**src/rtl/board_memory_rw.sv**
```systemverilog
// BOARD_N x BOARD_N game board store: registered read port, occupancy-checked write port,
// row-per-cycle clear sequencer and flat board view. Optional line scan: BOARD_MEMORY_LINE_SCAN_EN.
module board_memory_rw #(
  parameter int BOARD_N = 16,
  parameter int CELL_W  = 2,
  parameter int COORD_W = 4
`ifdef BOARD_MEMORY_LINE_SCAN_EN
  ,
  parameter int SCAN_LEN = 5
`endif
) (
  input  logic                              clock,
  input  logic                              reset,
  input  logic                              rd_req,
  input  logic [2*COORD_W-1:0]              rd_sel,
  output logic                              rd_valid,
  output logic [CELL_W-1:0]                 rd_data,
  input  logic                              wr_req,
  input  logic [2*COORD_W-1:0]              wr_sel,
  input  logic [CELL_W-1:0]                 wr_data,
  input  logic                              wr_force,
  output logic                              wr_ack,
  output logic                              wr_reject,
  input  logic                              clr_req,
  output logic                              busy,
  output logic [BOARD_N*BOARD_N*CELL_W-1:0] board_flat
`ifdef BOARD_MEMORY_LINE_SCAN_EN
  ,
  input  logic                              scan_req,
  input  logic [2*COORD_W-1:0]              scan_sel,
  input  logic [1:0]                        scan_dir,
  output logic                              scan_valid,
  output logic [CELL_W-1:0]                 scan_data,
  output logic                              scan_last,
  output logic                              scan_busy
`endif
);

  localparam int CELLS = BOARD_N * BOARD_N;
  localparam int IDX_W = (CELLS > 1) ? $clog2(CELLS) : 1;

  typedef enum logic [0:0] {
    S_IDLE  = 1'b0,
    S_CLEAR = 1'b1
  } state_t;

  logic [CELL_W-1:0]  mem_q [CELLS];
  logic [CELL_W-1:0]  mem_d [CELLS];
  state_t             state_q, state_d;
  logic [COORD_W-1:0] row_q, row_d;
  logic               busy_q, busy_d;
  logic               rd_valid_q, rd_valid_d;
  logic [CELL_W-1:0]  rd_data_q, rd_data_d;
  logic               wr_ack_q, wr_ack_d;
  logic               wr_reject_q, wr_reject_d;

  logic [COORD_W-1:0] rd_x, rd_y, wr_x, wr_y;
  logic               wr_ok;

  function automatic logic coord_ok(input logic [COORD_W-1:0] c);
    return {1'b0, c} < (COORD_W+1)'(BOARD_N);
  endfunction

  function automatic logic [IDX_W-1:0] cell_idx(input logic [COORD_W-1:0] x,
                                                input logic [COORD_W-1:0] y);
    return IDX_W'(int'(x) * BOARD_N + int'(y));
  endfunction

  assign rd_x = rd_sel[2*COORD_W-1:COORD_W];
  assign rd_y = rd_sel[COORD_W-1:0];
  assign wr_x = wr_sel[2*COORD_W-1:COORD_W];
  assign wr_y = wr_sel[COORD_W-1:0];

  // Occupancy test uses the pre-edge contents, so a same-cycle read sees the old value too.
  assign wr_ok = !busy_q && !clr_req && coord_ok(wr_x) && coord_ok(wr_y) &&
                 ((mem_q[cell_idx(wr_x, wr_y)] == '0) || wr_force);

  always_comb begin
    mem_d       = mem_q;
    state_d     = state_q;
    row_d       = row_q;
    rd_valid_d  = rd_req;
    rd_data_d   = rd_data_q;
    wr_ack_d    = 1'b0;
    wr_reject_d = 1'b0;

    if (rd_req) begin
      if (coord_ok(rd_x) && coord_ok(rd_y)) begin
        rd_data_d = mem_q[cell_idx(rd_x, rd_y)];
      end else begin
        rd_data_d = '0;
      end
    end

    if (wr_req) begin
      if (wr_ok) begin
        mem_d[cell_idx(wr_x, wr_y)] = wr_data;
        wr_ack_d = 1'b1;
      end else begin
        wr_reject_d = 1'b1;
      end
    end

    case (state_q)
      S_IDLE: begin
        if (clr_req) begin
          state_d = S_CLEAR;
          row_d   = '0;
        end
      end
      S_CLEAR: begin
        for (int y = 0; y < BOARD_N; y++) begin
          mem_d[IDX_W'(int'(row_q) * BOARD_N + y)] = '0;
        end
        if (row_q == COORD_W'(BOARD_N - 1)) begin
          state_d = S_IDLE;
        end else begin
          row_d = row_q + 1'b1;
        end
      end
      default: state_d = S_IDLE;
    endcase

    busy_d = (state_d == S_CLEAR);
  end

  always_ff @(posedge clock or posedge reset) begin
    if (reset) begin
      for (int i = 0; i < CELLS; i++) begin
        mem_q[i] <= '0;
      end
      state_q     <= S_IDLE;
      row_q       <= '0;
      busy_q      <= 1'b0;
      rd_valid_q  <= 1'b0;
      rd_data_q   <= '0;
      wr_ack_q    <= 1'b0;
      wr_reject_q <= 1'b0;
    end else begin
      mem_q       <= mem_d;
      state_q     <= state_d;
      row_q       <= row_d;
      busy_q      <= busy_d;
      rd_valid_q  <= rd_valid_d;
      rd_data_q   <= rd_data_d;
      wr_ack_q    <= wr_ack_d;
      wr_reject_q <= wr_reject_d;
    end
  end

  assign rd_valid  = rd_valid_q;
  assign rd_data   = rd_data_q;
  assign wr_ack    = wr_ack_q;
  assign wr_reject = wr_reject_q;
  assign busy      = busy_q;

  for (genvar g = 0; g < CELLS; g++) begin : g_flat
    assign board_flat[g*CELL_W +: CELL_W] = mem_q[g];
  end

`ifdef BOARD_MEMORY_LINE_SCAN_EN
  localparam int PW     = COORD_W + 2;
  localparam int SCNT_W = $clog2(SCAN_LEN + 1);

  logic                  scan_busy_q, scan_busy_d;
  logic                  scan_valid_q, scan_valid_d;
  logic                  scan_last_q, scan_last_d;
  logic [CELL_W-1:0]     scan_data_q, scan_data_d;
  logic [SCNT_W-1:0]     scan_cnt_q, scan_cnt_d;
  logic signed [PW-1:0]  scan_x_q, scan_x_d, scan_y_q, scan_y_d;
  logic signed [PW-1:0]  scan_dx_q, scan_dx_d, scan_dy_q, scan_dy_d;
  logic                  scan_go;
  logic signed [PW-1:0]  sx_cur, sy_cur, sdx_cur, sdy_cur;
  logic [SCNT_W-1:0]     scnt_cur;

  // Positions carry two extra bits so stepping past either edge stays detectable.
  function automatic logic [CELL_W-1:0] scan_cell(input logic signed [PW-1:0] x,
                                                  input logic signed [PW-1:0] y);
    if (x[PW-1] || y[PW-1] || int'(x) >= BOARD_N || int'(y) >= BOARD_N) begin
      return '1;
    end
    return mem_q[IDX_W'(int'(x) * BOARD_N + int'(y))];
  endfunction

  always_comb begin
    scan_busy_d  = scan_busy_q;
    scan_valid_d = 1'b0;
    scan_last_d  = 1'b0;
    scan_data_d  = scan_data_q;
    scan_cnt_d   = scan_cnt_q;
    scan_x_d     = scan_x_q;
    scan_y_d     = scan_y_q;
    scan_dx_d    = scan_dx_q;
    scan_dy_d    = scan_dy_q;
    scan_go      = 1'b0;
    sx_cur       = scan_x_q;
    sy_cur       = scan_y_q;
    sdx_cur      = scan_dx_q;
    sdy_cur      = scan_dy_q;
    scnt_cur     = scan_cnt_q;

    if (scan_busy_q) begin
      if (clr_req || scan_cnt_q == SCNT_W'(SCAN_LEN)) begin
        scan_busy_d = 1'b0;
      end else begin
        scan_go = 1'b1;
      end
    end else if (scan_req && !busy_q && !clr_req) begin
      scan_go     = 1'b1;
      scan_busy_d = 1'b1;
      scnt_cur    = '0;
      sx_cur      = signed'({2'b00, scan_sel[2*COORD_W-1:COORD_W]});
      sy_cur      = signed'({2'b00, scan_sel[COORD_W-1:0]});
      case (scan_dir)
        2'd0:    begin sdx_cur = '0;       sdy_cur = PW'(1); end
        2'd1:    begin sdx_cur = PW'(1);   sdy_cur = '0;     end
        2'd2:    begin sdx_cur = PW'(1);   sdy_cur = PW'(1); end
        default: begin sdx_cur = PW'(1);   sdy_cur = '1;     end
      endcase
    end

    if (scan_go) begin
      scan_valid_d = 1'b1;
      scan_data_d  = scan_cell(sx_cur, sy_cur);
      scan_last_d  = (scnt_cur == SCNT_W'(SCAN_LEN - 1));
      scan_x_d     = sx_cur + sdx_cur;
      scan_y_d     = sy_cur + sdy_cur;
      scan_dx_d    = sdx_cur;
      scan_dy_d    = sdy_cur;
      scan_cnt_d   = scnt_cur + 1'b1;
    end
  end

  always_ff @(posedge clock or posedge reset) begin
    if (reset) begin
      scan_busy_q  <= 1'b0;
      scan_valid_q <= 1'b0;
      scan_last_q  <= 1'b0;
      scan_data_q  <= '0;
      scan_cnt_q   <= '0;
      scan_x_q     <= '0;
      scan_y_q     <= '0;
      scan_dx_q    <= '0;
      scan_dy_q    <= '0;
    end else begin
      scan_busy_q  <= scan_busy_d;
      scan_valid_q <= scan_valid_d;
      scan_last_q  <= scan_last_d;
      scan_data_q  <= scan_data_d;
      scan_cnt_q   <= scan_cnt_d;
      scan_x_q     <= scan_x_d;
      scan_y_q     <= scan_y_d;
      scan_dx_q    <= scan_dx_d;
      scan_dy_q    <= scan_dy_d;
    end
  end

  assign scan_valid = scan_valid_q;
  assign scan_data  = scan_data_q;
  assign scan_last  = scan_last_q;
  assign scan_busy  = scan_busy_q;
`endif

endmodule
```
**config.mk**
```make
export PLATFORM = ihp-sg13g2
export DESIGN_NAME = board_memory_rw
export DESIGN_NICKNAME = d
export VERILOG_FILES = /design/src/rtl/board_memory_rw.sv
export SDC_FILE = /design/constraint.sdc
export NUM_CORES = 1
export LEC_CHECK = 0
export ABC_AREA = 1
export ABC_CLOCK_PERIOD_IN_PS = 9900
export BUFFER_PORTS_ARGS = -buffer_cell sg13g2_buf_4
export CAP_MARGIN = 20
export CORE_MARGIN = 25
export CORE_UTILIZATION = 59
export DETAILED_ROUTE_END_ITERATION = 8
export HOLD_SLACK_MARGIN = 0.08
export PLACE_DENSITY = 0.83
export SLEW_MARGIN = 20
export SYNTH_ARGS = -nofsm -noshare
export SYNTH_HDL_FRONTEND = slang
export SYNTH_SLANG_ARGS = --single-unit
```
**constraint.sdc**
```tcl
create_clock -name clock -period 9.9 [get_ports clock]
set_input_delay 0 -clock clock [delete_from_list [all_inputs] [get_ports clock]]
set_output_delay 0 -clock clock [all_outputs]
set_load 0.03 [all_outputs]
```
==> results.sh, run 1 <==
export IMPL_drv_fanout=1
export IMPL_fin_crit_ns=3.82
export IMPL_grt_pass1_wl_um=283000
export IMPL_wl_per_cell_um=37.5
export IMPL_power_per_cell_area_nw_per_um2=77.3
export IMPL_synth_top_area_cell="dfrbpq_1"
export IMPL_switchingPower_uw=1120
export IMPL_drc_errors=0
export IMPL_cpMostUsedCell="buf_1"
export IMPL_hold_class="primary input to flop"
export IMPL_final_area_um2=72300
export IMPL_maxSlewViolCount=0
export IMPL_nets=5397
export IMPL_end_kind="flop"
export IMPL_cts_buffers=83
export IMPL_synth_common_cells="nand2_1 (886), nor2_1 (644), dfrbpq_1 (522)"
export IMPL_viasPerCell=6.87
export IMPL_root_buffer="buf_16"
export IMPL_insertion_delay_ns=0.36
export IMPL_maxSlewHeadroom_pct=73.4
export IMPL_crit_path_start_kind="primary input"
export IMPL_taps=0
export IMPL_yosys_area_top_type_share_pct=42.5
export IMPL_metal4_length_um=23600
export IMPL_violations="max-fanout violations"
export IMPL_drt_iter0_markers=4097
export IMPL_dpl_cell_count=5273
export IMPL_combPwrFrac_pct=9.8
export IMPL_port_buffers=541
export IMPL_instances_no_fill=5386
export IMPL_netlist_area_um2=60200
export IMPL_ys_seq_elements=522
export IMPL_yosysMostFrequentCell="nand2_1"
export IMPL_avgSynthCellArea_um2=13.2
export IMPL_ctsHtreeMaxLevel=4
export IMPL_max_vdd_ir_drop_mv=3.35
export IMPL_wl_metal3_um=92300
export IMPL_cp_data_arrival_time_ns=4.05
export IMPL_ys_top_cells_by_area="dfrbpq_1 (43%), nand2_1 (11%), o21ai_1 (7.8%)"
export IMPL_worstPathMaxFanout=8
export IMPL_p_leak_uw=2.33
export IMPL_power_share_sequential_pct=52.1
export IMPL_fp_dieH_um=369
export IMPL_yosysUniqueCellTypes=32
export IMPL_clockBufferDepth=3
export IMPL_status="complete, but fails checks"
export IMPL_crit_required_ns=10.12
export IMPL_antenna_cells=0
export IMPL_yosys_warnings=1
export IMPL_synth_top_flop_cell="dfrbpq_1"
export IMPL_grt_max_degree=17
export IMPL_p_sw_share_pct=19.9
export IMPL_syn_to_final_growth_pct=20.2
export IMPL_finalHoldViolations=0
export IMPL_tightest_slew_ns=0.667
export IMPL_final_util_pct=71.5
export IMPL_rsz0062_at_grt="no"
export IMPL_fmax_mhz=262
export IMPL_clock_sinks=522
export IMPL_die_area_um2=136000
export IMPL_synthCells=4562
export IMPL_hold_buffers=15
export IMPL_io_pins=542
export IMPL_core_area_um2=101000
export IMPL_num_vias=37009
export IMPL_hold_ws_ns=0.160
export IMPL_routedLengthmetal2_um=83800
export IMPL_die_w_um=369
export IMPL_cts_setup_buffers=0
export IMPL_ctsResizeCount=0
export IMPL_initial_core_util_pct=59.5
export IMPL_slowest_stage="nor3_1"
export IMPL_antenna_found_initial=0
export IMPL_num_rows=84
export IMPL_ant_nets=0
export IMPL_seq_area_frac_synth_pct=42.5
export IMPL_dr_pass1_iters=5
export IMPL_gp_congestion=0.617
export IMPL_min_period_over_period_pct=38.6
export IMPL_worst_clock_skew_ns=0.0323
export IMPL_p_clk_share_pct=38.1
export IMPL_routed_wl_um=202000
export IMPL_final_layout_size_suffix_gt1_share_pct=18.0
export IMPL_internal_power_uw=4470
export IMPL_place_area_um2=67600
export IMPL_cts_tree="done"
export IMPL_max_cap_viol_count=0
export IMPL_dpl_hpwl_um=160000
export IMPL_grt_pass1_vias=33484
export IMPL_setup_viol=0
export IMPL_tns_ns=0
export IMPL_critPathMaxStageDelay_ns=0.65
export IMPL_cts_clk_slew_worst_paths_ns=0.03
export IMPL_syn_nets=4586
export IMPL_crit_type="primary input to flop"
export IMPL_grt_util_all_layers_pct=18.6
export IMPL_grt_overflow=0
[sequential cells by signal, indices dropped and copies added (netlist names)]
name / count
rd_data: 2
rd_valid: 1
busy: 1
wr_reject: 1
board_flat: 512
row_q: 4
wr_ack: 1
[cells by family after synthesis]
| family | share of synthesized area [%] |
|---|---|
| muxes | 0.121 |
| DFF | 42.5 |
| buffers and inverters | 10.0 |
| and+or+nand+nor | 33.6 |
| AOI/OAI and AO/OA | 13.7 |
[layout make-up]
cell class	instances	area, um^2
Multi-Input combinational cell	3362	28500
Fill cell	4811	28900
Timing Repair Buffer	1081	11900
Inverter	323	1840
Clock buffer	98	4450
Sequential cell	522	25600
[worst paths after layout]
| kind | slack [ns] | cells after the start | endpoint | start |
|---|---|---|---|---|
| worst max-delay path | 6.08 | 29 | board_flat[47] | wr_sel[1] |
| worst min-delay path | 0.16 | 6 | rd_data[0] | rd_sel[5] |
| worst max register to register | 6.31 | 23 | board_flat[47] | board_flat[227] |
| worst min register to register | 0.32 | 2 | board_flat[479] | board_flat[479] |
| max in group asynchronous | 8.01 | 10 | board_flat[396] | reset |
| min in group asynchronous | 0.19 | 2 | board_flat[107] | reset |
[critical path, delay by kind of cell]
family / cells / cell delay, ns
buf+inv: 10 / 1.74
simple gates: 19 / 2.29
[cells in the final DEF (no fill, tap or decap), types with 15 or more instances in the layout]
| cell | Yosys | final |
|---|---|---|
| nand2_1 | 886 | 886 |
| nor2_1 | 644 | 644 |
| buf_4 | 26 | 541 |
| buf_1 | 247 | 525 |
| dfrbpq_1 | 522 | 522 |
| o21ai_1 | 518 | 518 |
| nand3_1 | 416 | 416 |
| a21oi_1 | 330 | 330 |
| inv_1 | 310 | 310 |
| nor2_2 | 172 | 172 |
| nand2_2 | 135 | 135 |
| buf_16 | 13 | 98 |
| nand2b_1 | 72 | 72 |
| nor2b_1 | 57 | 57 |
| nor3_1 | 49 | 49 |
| a22oi_1 | 31 | 31 |
| dlygate4sd3_1 | 0 | 15 |
[power groups by stage]
| stage | registers, uW | logic, uW | clock network, uW |
|---|---|---|---|
| after floorplan | 3030 | 313 | 0 |
| after global placement | 2930 | 513 | 0 |
| after detailed placement | 2930 | 523 | 0 |
| after CTS | 2910 | 531 | 2120 |
| after global routing | 2920 | 584 | 2190 |
| final | 2910 | 546 | 2130 |
[stage by stage]
step	setup slack (ns)	total power, uW
floorplan	0.928	3340
global placement	6.00	3450
detailed placement	5.92	3460
CTS	6.30	5560
global route	5.86	5690
finish	6.08	5590
[routing by layer]
metal   vias to the layer above  GRT usage (%)  share of wire (%)
Metal2                    17069           42.3                 42
Metal4                      164           2.02                 12
Metal5                        -          0.331                1.1
Metal1                    16778              -                  -
Metal3                     2998           30.8                 46
No activity file was read; power rests on OpenSTA's default activity.
==> inputs of run 2 (changes only) <==
Settings changed: ABC_CLOCK_PERIOD_IN_PS 9900 to 3500, CORE_UTILIZATION 59 to 53, PLACE_DENSITY 0.83 to 0.79.
Clock period 9.9 ns to 3.5 ns, I/O delays scaled along.
==> results.sh, run 2 (same netlist as run 1, synthesis figures left out) <==
export IMPL_taps=0
export IMPL_max_cap_viol_count=0
export IMPL_final_layout_size_suffix_gt1_share_pct=18.3
export IMPL_die_area_um2=150000
export IMPL_core_area_um2=112000
export IMPL_hold_path_endpoint="board_flat[373]"
export IMPL_min_period_over_period_pct=90.2
export IMPL_setup_viol=0
export IMPL_clock_sinks=522
export IMPL_final_common_cell="nand2_1"
export IMPL_internal_power_uw=12700
export IMPL_crit_start="wr_sel[1]"
export IMPL_initial_core_util_pct=53.8
export IMPL_crit_family="simple AND/OR/NAND/NOR gates"
export IMPL_switchingPower_uw=3190
export IMPL_ctsHtreeMaxLevel=4
export IMPL_slowest_stage="buf_1"
export IMPL_crit_type="primary input to flop"
export IMPL_tns_ns=0
export IMPL_wl_per_cell_um=38.2
export IMPL_cp_data_arrival_time_ns=3.38
export IMPL_largest_reg_flops=512
export IMPL_worstPathMaxFanout=8
export IMPL_io_pins=542
export IMPL_ff2ff_setup_slack_ns=0.42
export IMPL_antenna_found_initial=0
export IMPL_syn_to_final_growth_pct=20.5
export IMPL_worstReg2RegEnd="board_flat[99]"
export IMPL_cpMostUsedCell="buf_1"
export IMPL_dpl_hpwl_um=166000
export IMPL_final_util_pct=64.8
export IMPL_port_buffers=541
export IMPL_p_leak_uw=2.97
export IMPL_cts_tree="done"
export IMPL_critPathMaxStageDelay_ns=0.30
export IMPL_nets=5420
export IMPL_cts_buffers=83
export IMPL_r2r_start="board_flat[470]"
export IMPL_root_buffer="buf_16"
export IMPL_drv_fanout=1
export IMPL_drt_iter0_markers=3662
export IMPL_tightest_slew_ns=0.667
export IMPL_power_share_sequential_pct=52.0
export IMPL_fp_dieH_um=387
export IMPL_dr_pass1_iters=5
export IMPL_maxSlewHeadroom_pct=73.4
export IMPL_gp_congestion=0.619
export IMPL_finalHoldViolations=0
export IMPL_min_delay_path_depth=6
export IMPL_p_clk_share_pct=38.1
export IMPL_layout_common_cells="nand2_1 (886), nor2_1 (644), buf_4 (545)"
export IMPL_r2r_cells=24
export IMPL_grt_max_degree=17
export IMPL_drc_errors=0
export IMPL_antenna_cells=0
export IMPL_num_vias=36724
export IMPL_combPwrFrac_pct=9.9
export IMPL_cp_buffers_inverters=8
export IMPL_insertion_delay_ns=0.35
export IMPL_ant_nets=0
export IMPL_ctsResizeCount=0
export IMPL_status="complete, but fails checks"
export IMPL_max_vdd_ir_drop_mv=6.83
export IMPL_grt_overflow=0
export IMPL_p_sw_share_pct=20.1
export IMPL_grt_util_all_layers_pct=17.4
export IMPL_grt_pass1_vias=33115
export IMPL_fmax_mhz=317
export IMPL_hold_class="primary input to flop"
export IMPL_violations="max-fanout violations"
export IMPL_die_w_um=387
export IMPL_power_per_cell_area_nw_per_um2=219
export IMPL_clockBufferDepth=3
export IMPL_crit_required_ns=3.72
export IMPL_min_from="wr_sel[7]"
export IMPL_num_rows=88
export IMPL_fin_crit_ns=3.16
export IMPL_crit_path_start_kind="primary input"
export IMPL_viasPerCell=6.79
export IMPL_routed_wl_um=207000
export IMPL_maxSlewViolCount=0
export IMPL_rsz0062_at_grt="no"
export IMPL_fillCellCount=5764
export IMPL_grt_pass1_wl_um=287000
export IMPL_end_kind="flop"
export IMPL_cts_clk_slew_worst_paths_ns=0.02
export IMPL_worst_clock_skew_ns=0.0190
run 2: what timing repair did:
item | CTS | global route
hold buffers | 12 | 0
hold endpoints to repair | 30 | 0
setup buffers | 0 | 0
run 2: layout make-up:
| type | count | area [um^2] | share of cell area, % |
|---|---|---|---|
| flip-flops and latches | 522 | 25600 | 35.3 |
| repair buffers | 1104 | 12100 | 16.7 |
| multi-input cells | 3362 | 28500 | 39.4 |
| clock buffers | 98 | 4450 | 6.13 |
| inverters | 323 | 1850 | 2.55 |
run 2: through the flow:
stage                     total power, uW  hold slack (ns)  instances  setup WS, ns  cell area, um^2
after floorplan                      9270           0.0322       4562          1.05            60200
after global placement               9780            0.121       5299         0.230            67900
after detailed placement             9800            0.122       5299         0.147            67900
after CTS                           15800           0.0917       5409         0.517            72500
after global routing                16100            0.103       5409         0.256            72500
final                               15800            0.172       5409         0.342            72500
run 2: how the worst max path moves through the flow:
stage	endpoint	slack [ns]	depth (start not counted)
after floorplan	board_flat[0]	1.05	1
after global placement	board_flat[99]	0.23	27
after detailed placement	board_flat[99]	0.15	27
after CTS	board_flat[99]	0.52	24
after global routing	board_flat[98]	0.26	24
final	board_flat[99]	0.34	27
run 2: routing by layer:
| layer | up-vias | wire [um] | GRT usage (%) |
|---|---|---|---|
| Metal1 | 16818 | - | - |
| Metal2 | 17138 | 89100 | 40.0 |
| Metal3 | 2619 | 95000 | 28.7 |
| Metal4 | 149 | 20100 | 1.45 |
| Metal5 | - | 2660 | 0.542 |
run 2: power groups by stage:
stage / clock network, uW / logic, uW / registers (uW)
2_1_floorplan: 0 / 884 / 8390
3_3_place_gp: 0 / 1490 / 8290
3_5_place_dp: 0 / 1510 / 8290
4_1_cts: 5990 / 1530 / 8230
5_1_grt: 6220 / 1680 / 8250
6_report: 6040 / 1580 / 8240
run 2: tightest hold or removal path, stage by stage:
cell     delay [ns]
buf_4          0.07
nor2b_1        0.16
nand2_2        0.10
nor2_2         0.06
nand2_1        0.04
o21ai_1        0.04
==> inputs of run 3 (changes only) <==
Settings changed: CORE_MARGIN 25 to unset.
==> results.sh, run 3 (same netlist as run 1, synthesis figures left out) <==
export IMPL_fmax_mhz=332
export IMPL_ctsResizeCount=0
export IMPL_insertion_delay_ns=0.34
export IMPL_use_metal2_pct=41.7
export IMPL_violations="max-fanout violations"
export IMPL_layout_common_cells="nand2_1 (886), nor2_1 (644), buf_4 (542)"
export IMPL_worstPathMaxFanout=8
export IMPL_grtUsagemetal4_pct=2.95
export IMPL_dpl_hpwl_um=163000
export IMPL_pre_cts_slack_ns=0.256
export IMPL_grt_metal3_usage_pct=30.8
export IMPL_nets=5430
export IMPL_grt_util_all_layers_pct=18.6
export IMPL_syn_to_final_growth_pct=20.7
export IMPL_clock_sinks=522
export IMPL_maxSlewViolCount=0
export IMPL_setup_viol=0
export IMPL_busiest_layer="Metal2"
export IMPL_taps=0
export IMPL_grt_pass1_wl_um=286000
export IMPL_io_pins=542
export IMPL_crit_type="primary input to flop"
export IMPL_ctsHtreeMaxLevel=4
export IMPL_rsz0062_at_grt="no"
export IMPL_num_rows=88
export IMPL_routedLengthmetal2_um=86400
export IMPL_min_period_over_period_pct=86.1
export IMPL_drv_fanout=1
export IMPL_finalHoldViolations=0
export IMPL_power_per_cell_area_nw_per_um2=218
export IMPL_end_kind="flop"
export IMPL_p_leak_uw=2.94
export IMPL_crit_path_start_kind="primary input"
export IMPL_worst_clock_skew_ns=0.0108
export IMPL_clockBufferDepth=3
export IMPL_fillCellCount=5829
export IMPL_fin_crit_ns=3.01
export IMPL_hold_buffers=16
export IMPL_antenna_found_initial=0
export IMPL_final_common_cell="nand2_1"
export IMPL_dr_pass1_iters=5
export IMPL_ant_nets=0
export IMPL_gp_congestion=0.598
export IMPL_cts_clk_slew_worst_paths_ns=0.02
export IMPL_die_w_um=372
export IMPL_grt_overflow=0
export IMPL_maxSlewHeadroom_pct=72.0
export IMPL_tightest_slew_ns=0.702
export IMPL_cts_buffers=83
export IMPL_drc_errors=0
export IMPL_cts_setup_buffers=0
export IMPL_initial_core_util_pct=53.8
export IMPL_die_area_um2=138000
export IMPL_grt_max_degree=17
export IMPL_cts_tree="done"
export IMPL_hold_class="primary input to flop"
export IMPL_final_layout_size_suffix_gt1_share_pct=18.2
export IMPL_num_vias=36736
export IMPL_port_buffers=541
export IMPL_largest_reg_flops=512
export IMPL_viasPerCell=6.78
export IMPL_max_vdd_ir_drop_mv=11.5
export IMPL_crit_required_ns=3.71
export IMPL_tns_ns=0
export IMPL_metal4_length_um=23100
export IMPL_fp_dieH_um=372
export IMPL_antenna_cells=0
export IMPL_status="complete, but fails checks"
export IMPL_drt_iter0_markers=3828
export IMPL_cp_data_arrival_time_ns=3.22
export IMPL_max_cap_viol_count=0
export IMPL_root_buffer="buf_16"
export IMPL_core_area_um2=112000
export IMPL_fin_ws_ns=0.487
export IMPL_routed_wl_um=205000
export IMPL_wl_per_cell_um=37.8
export IMPL_grt_pass1_vias=33754
export IMPL_wl_metal3_um=93500
[run 3: changes by cell type in the layout (fill, tap and decap cells not counted), sizes merged]
cell and change:
buf +6, dlygate4sd3 +4
[run 3: critical path, cell delays in order]
cell and delay [ns]:
buf_4 0.08, inv_1 0.03, nor2_1 0.52, nand2_2 0.56
nor2_1 0.15, nor2_1 0.07, nand2_1 0.06, nor2_1 0.04
nand2_1 0.08, nand2_1 0.06, nand2_1 0.07, nor2_2 0.03
nor2b_1 0.07, nor2_2 0.08, nand3_1 0.06, nand2_2 0.06
nand3_1 0.11, buf_1 0.23, nor2_2 0.10, nand2_1 0.21
buf_1 0.26, nor2_2 0.12, nor2_1 0.10, a21oi_1 0.06
[run 3: path summary, 6_finish.rpt]
check | from | to | slack [ns] | cells after the start
min | wr_sel[7] | board_flat[97] | 0.13 | 6
min in group asynchronous | reset | board_flat[167] | 0.28 | 3
max reg2reg | board_flat[66] | board_flat[461] | 0.57 | 18
min reg2reg | board_flat[334] | board_flat[334] | 0.31 | 2
max | wr_sel[2] | board_flat[390] | 0.49 | 24
max in group asynchronous | reset | board_flat[319] | 2.00 | 8
[run 3: where the power goes]
part	internal [uW]	switching [uW]
clock	4060	1970
combinational	475	1100
sequential	8130	115
[run 3: area by class of cell]
type	instances	area (um^2)	share of cell area (%)
inverter	323	1850	2.55
multi-input combinational	3362	28500	39.3
timing repair buffer	1114	12200	16.8
sequential	522	25600	35.2
clock buffer	98	4450	6.12
[run 3: metal layers]
metal	part of all wire [%]	up-vias
Metal1	-	16842
Metal2	42	17086
Metal3	46	2658
Metal4	11	150
Metal5	0.91	-
[run 3: through the flow]
| step | utilization [%] | area (um^2) | cells | total power (uW) | hold slack (ns) |
|---|---|---|---|---|---|
| floorplan | - | 60200 | 4562 | 9270 | 0.0322 |
| global placement | 60.7 | 67900 | 5305 | 9770 | 0.118 |
| detailed placement | 60.7 | 67900 | 5305 | 9800 | 0.119 |
| CTS | 64.9 | 72600 | 5419 | 15700 | 0.0836 |
| global route | 64.9 | 72600 | 5419 | 16100 | 0.104 |
| finish | 64.9 | 72600 | 5419 | 15800 | 0.130 |
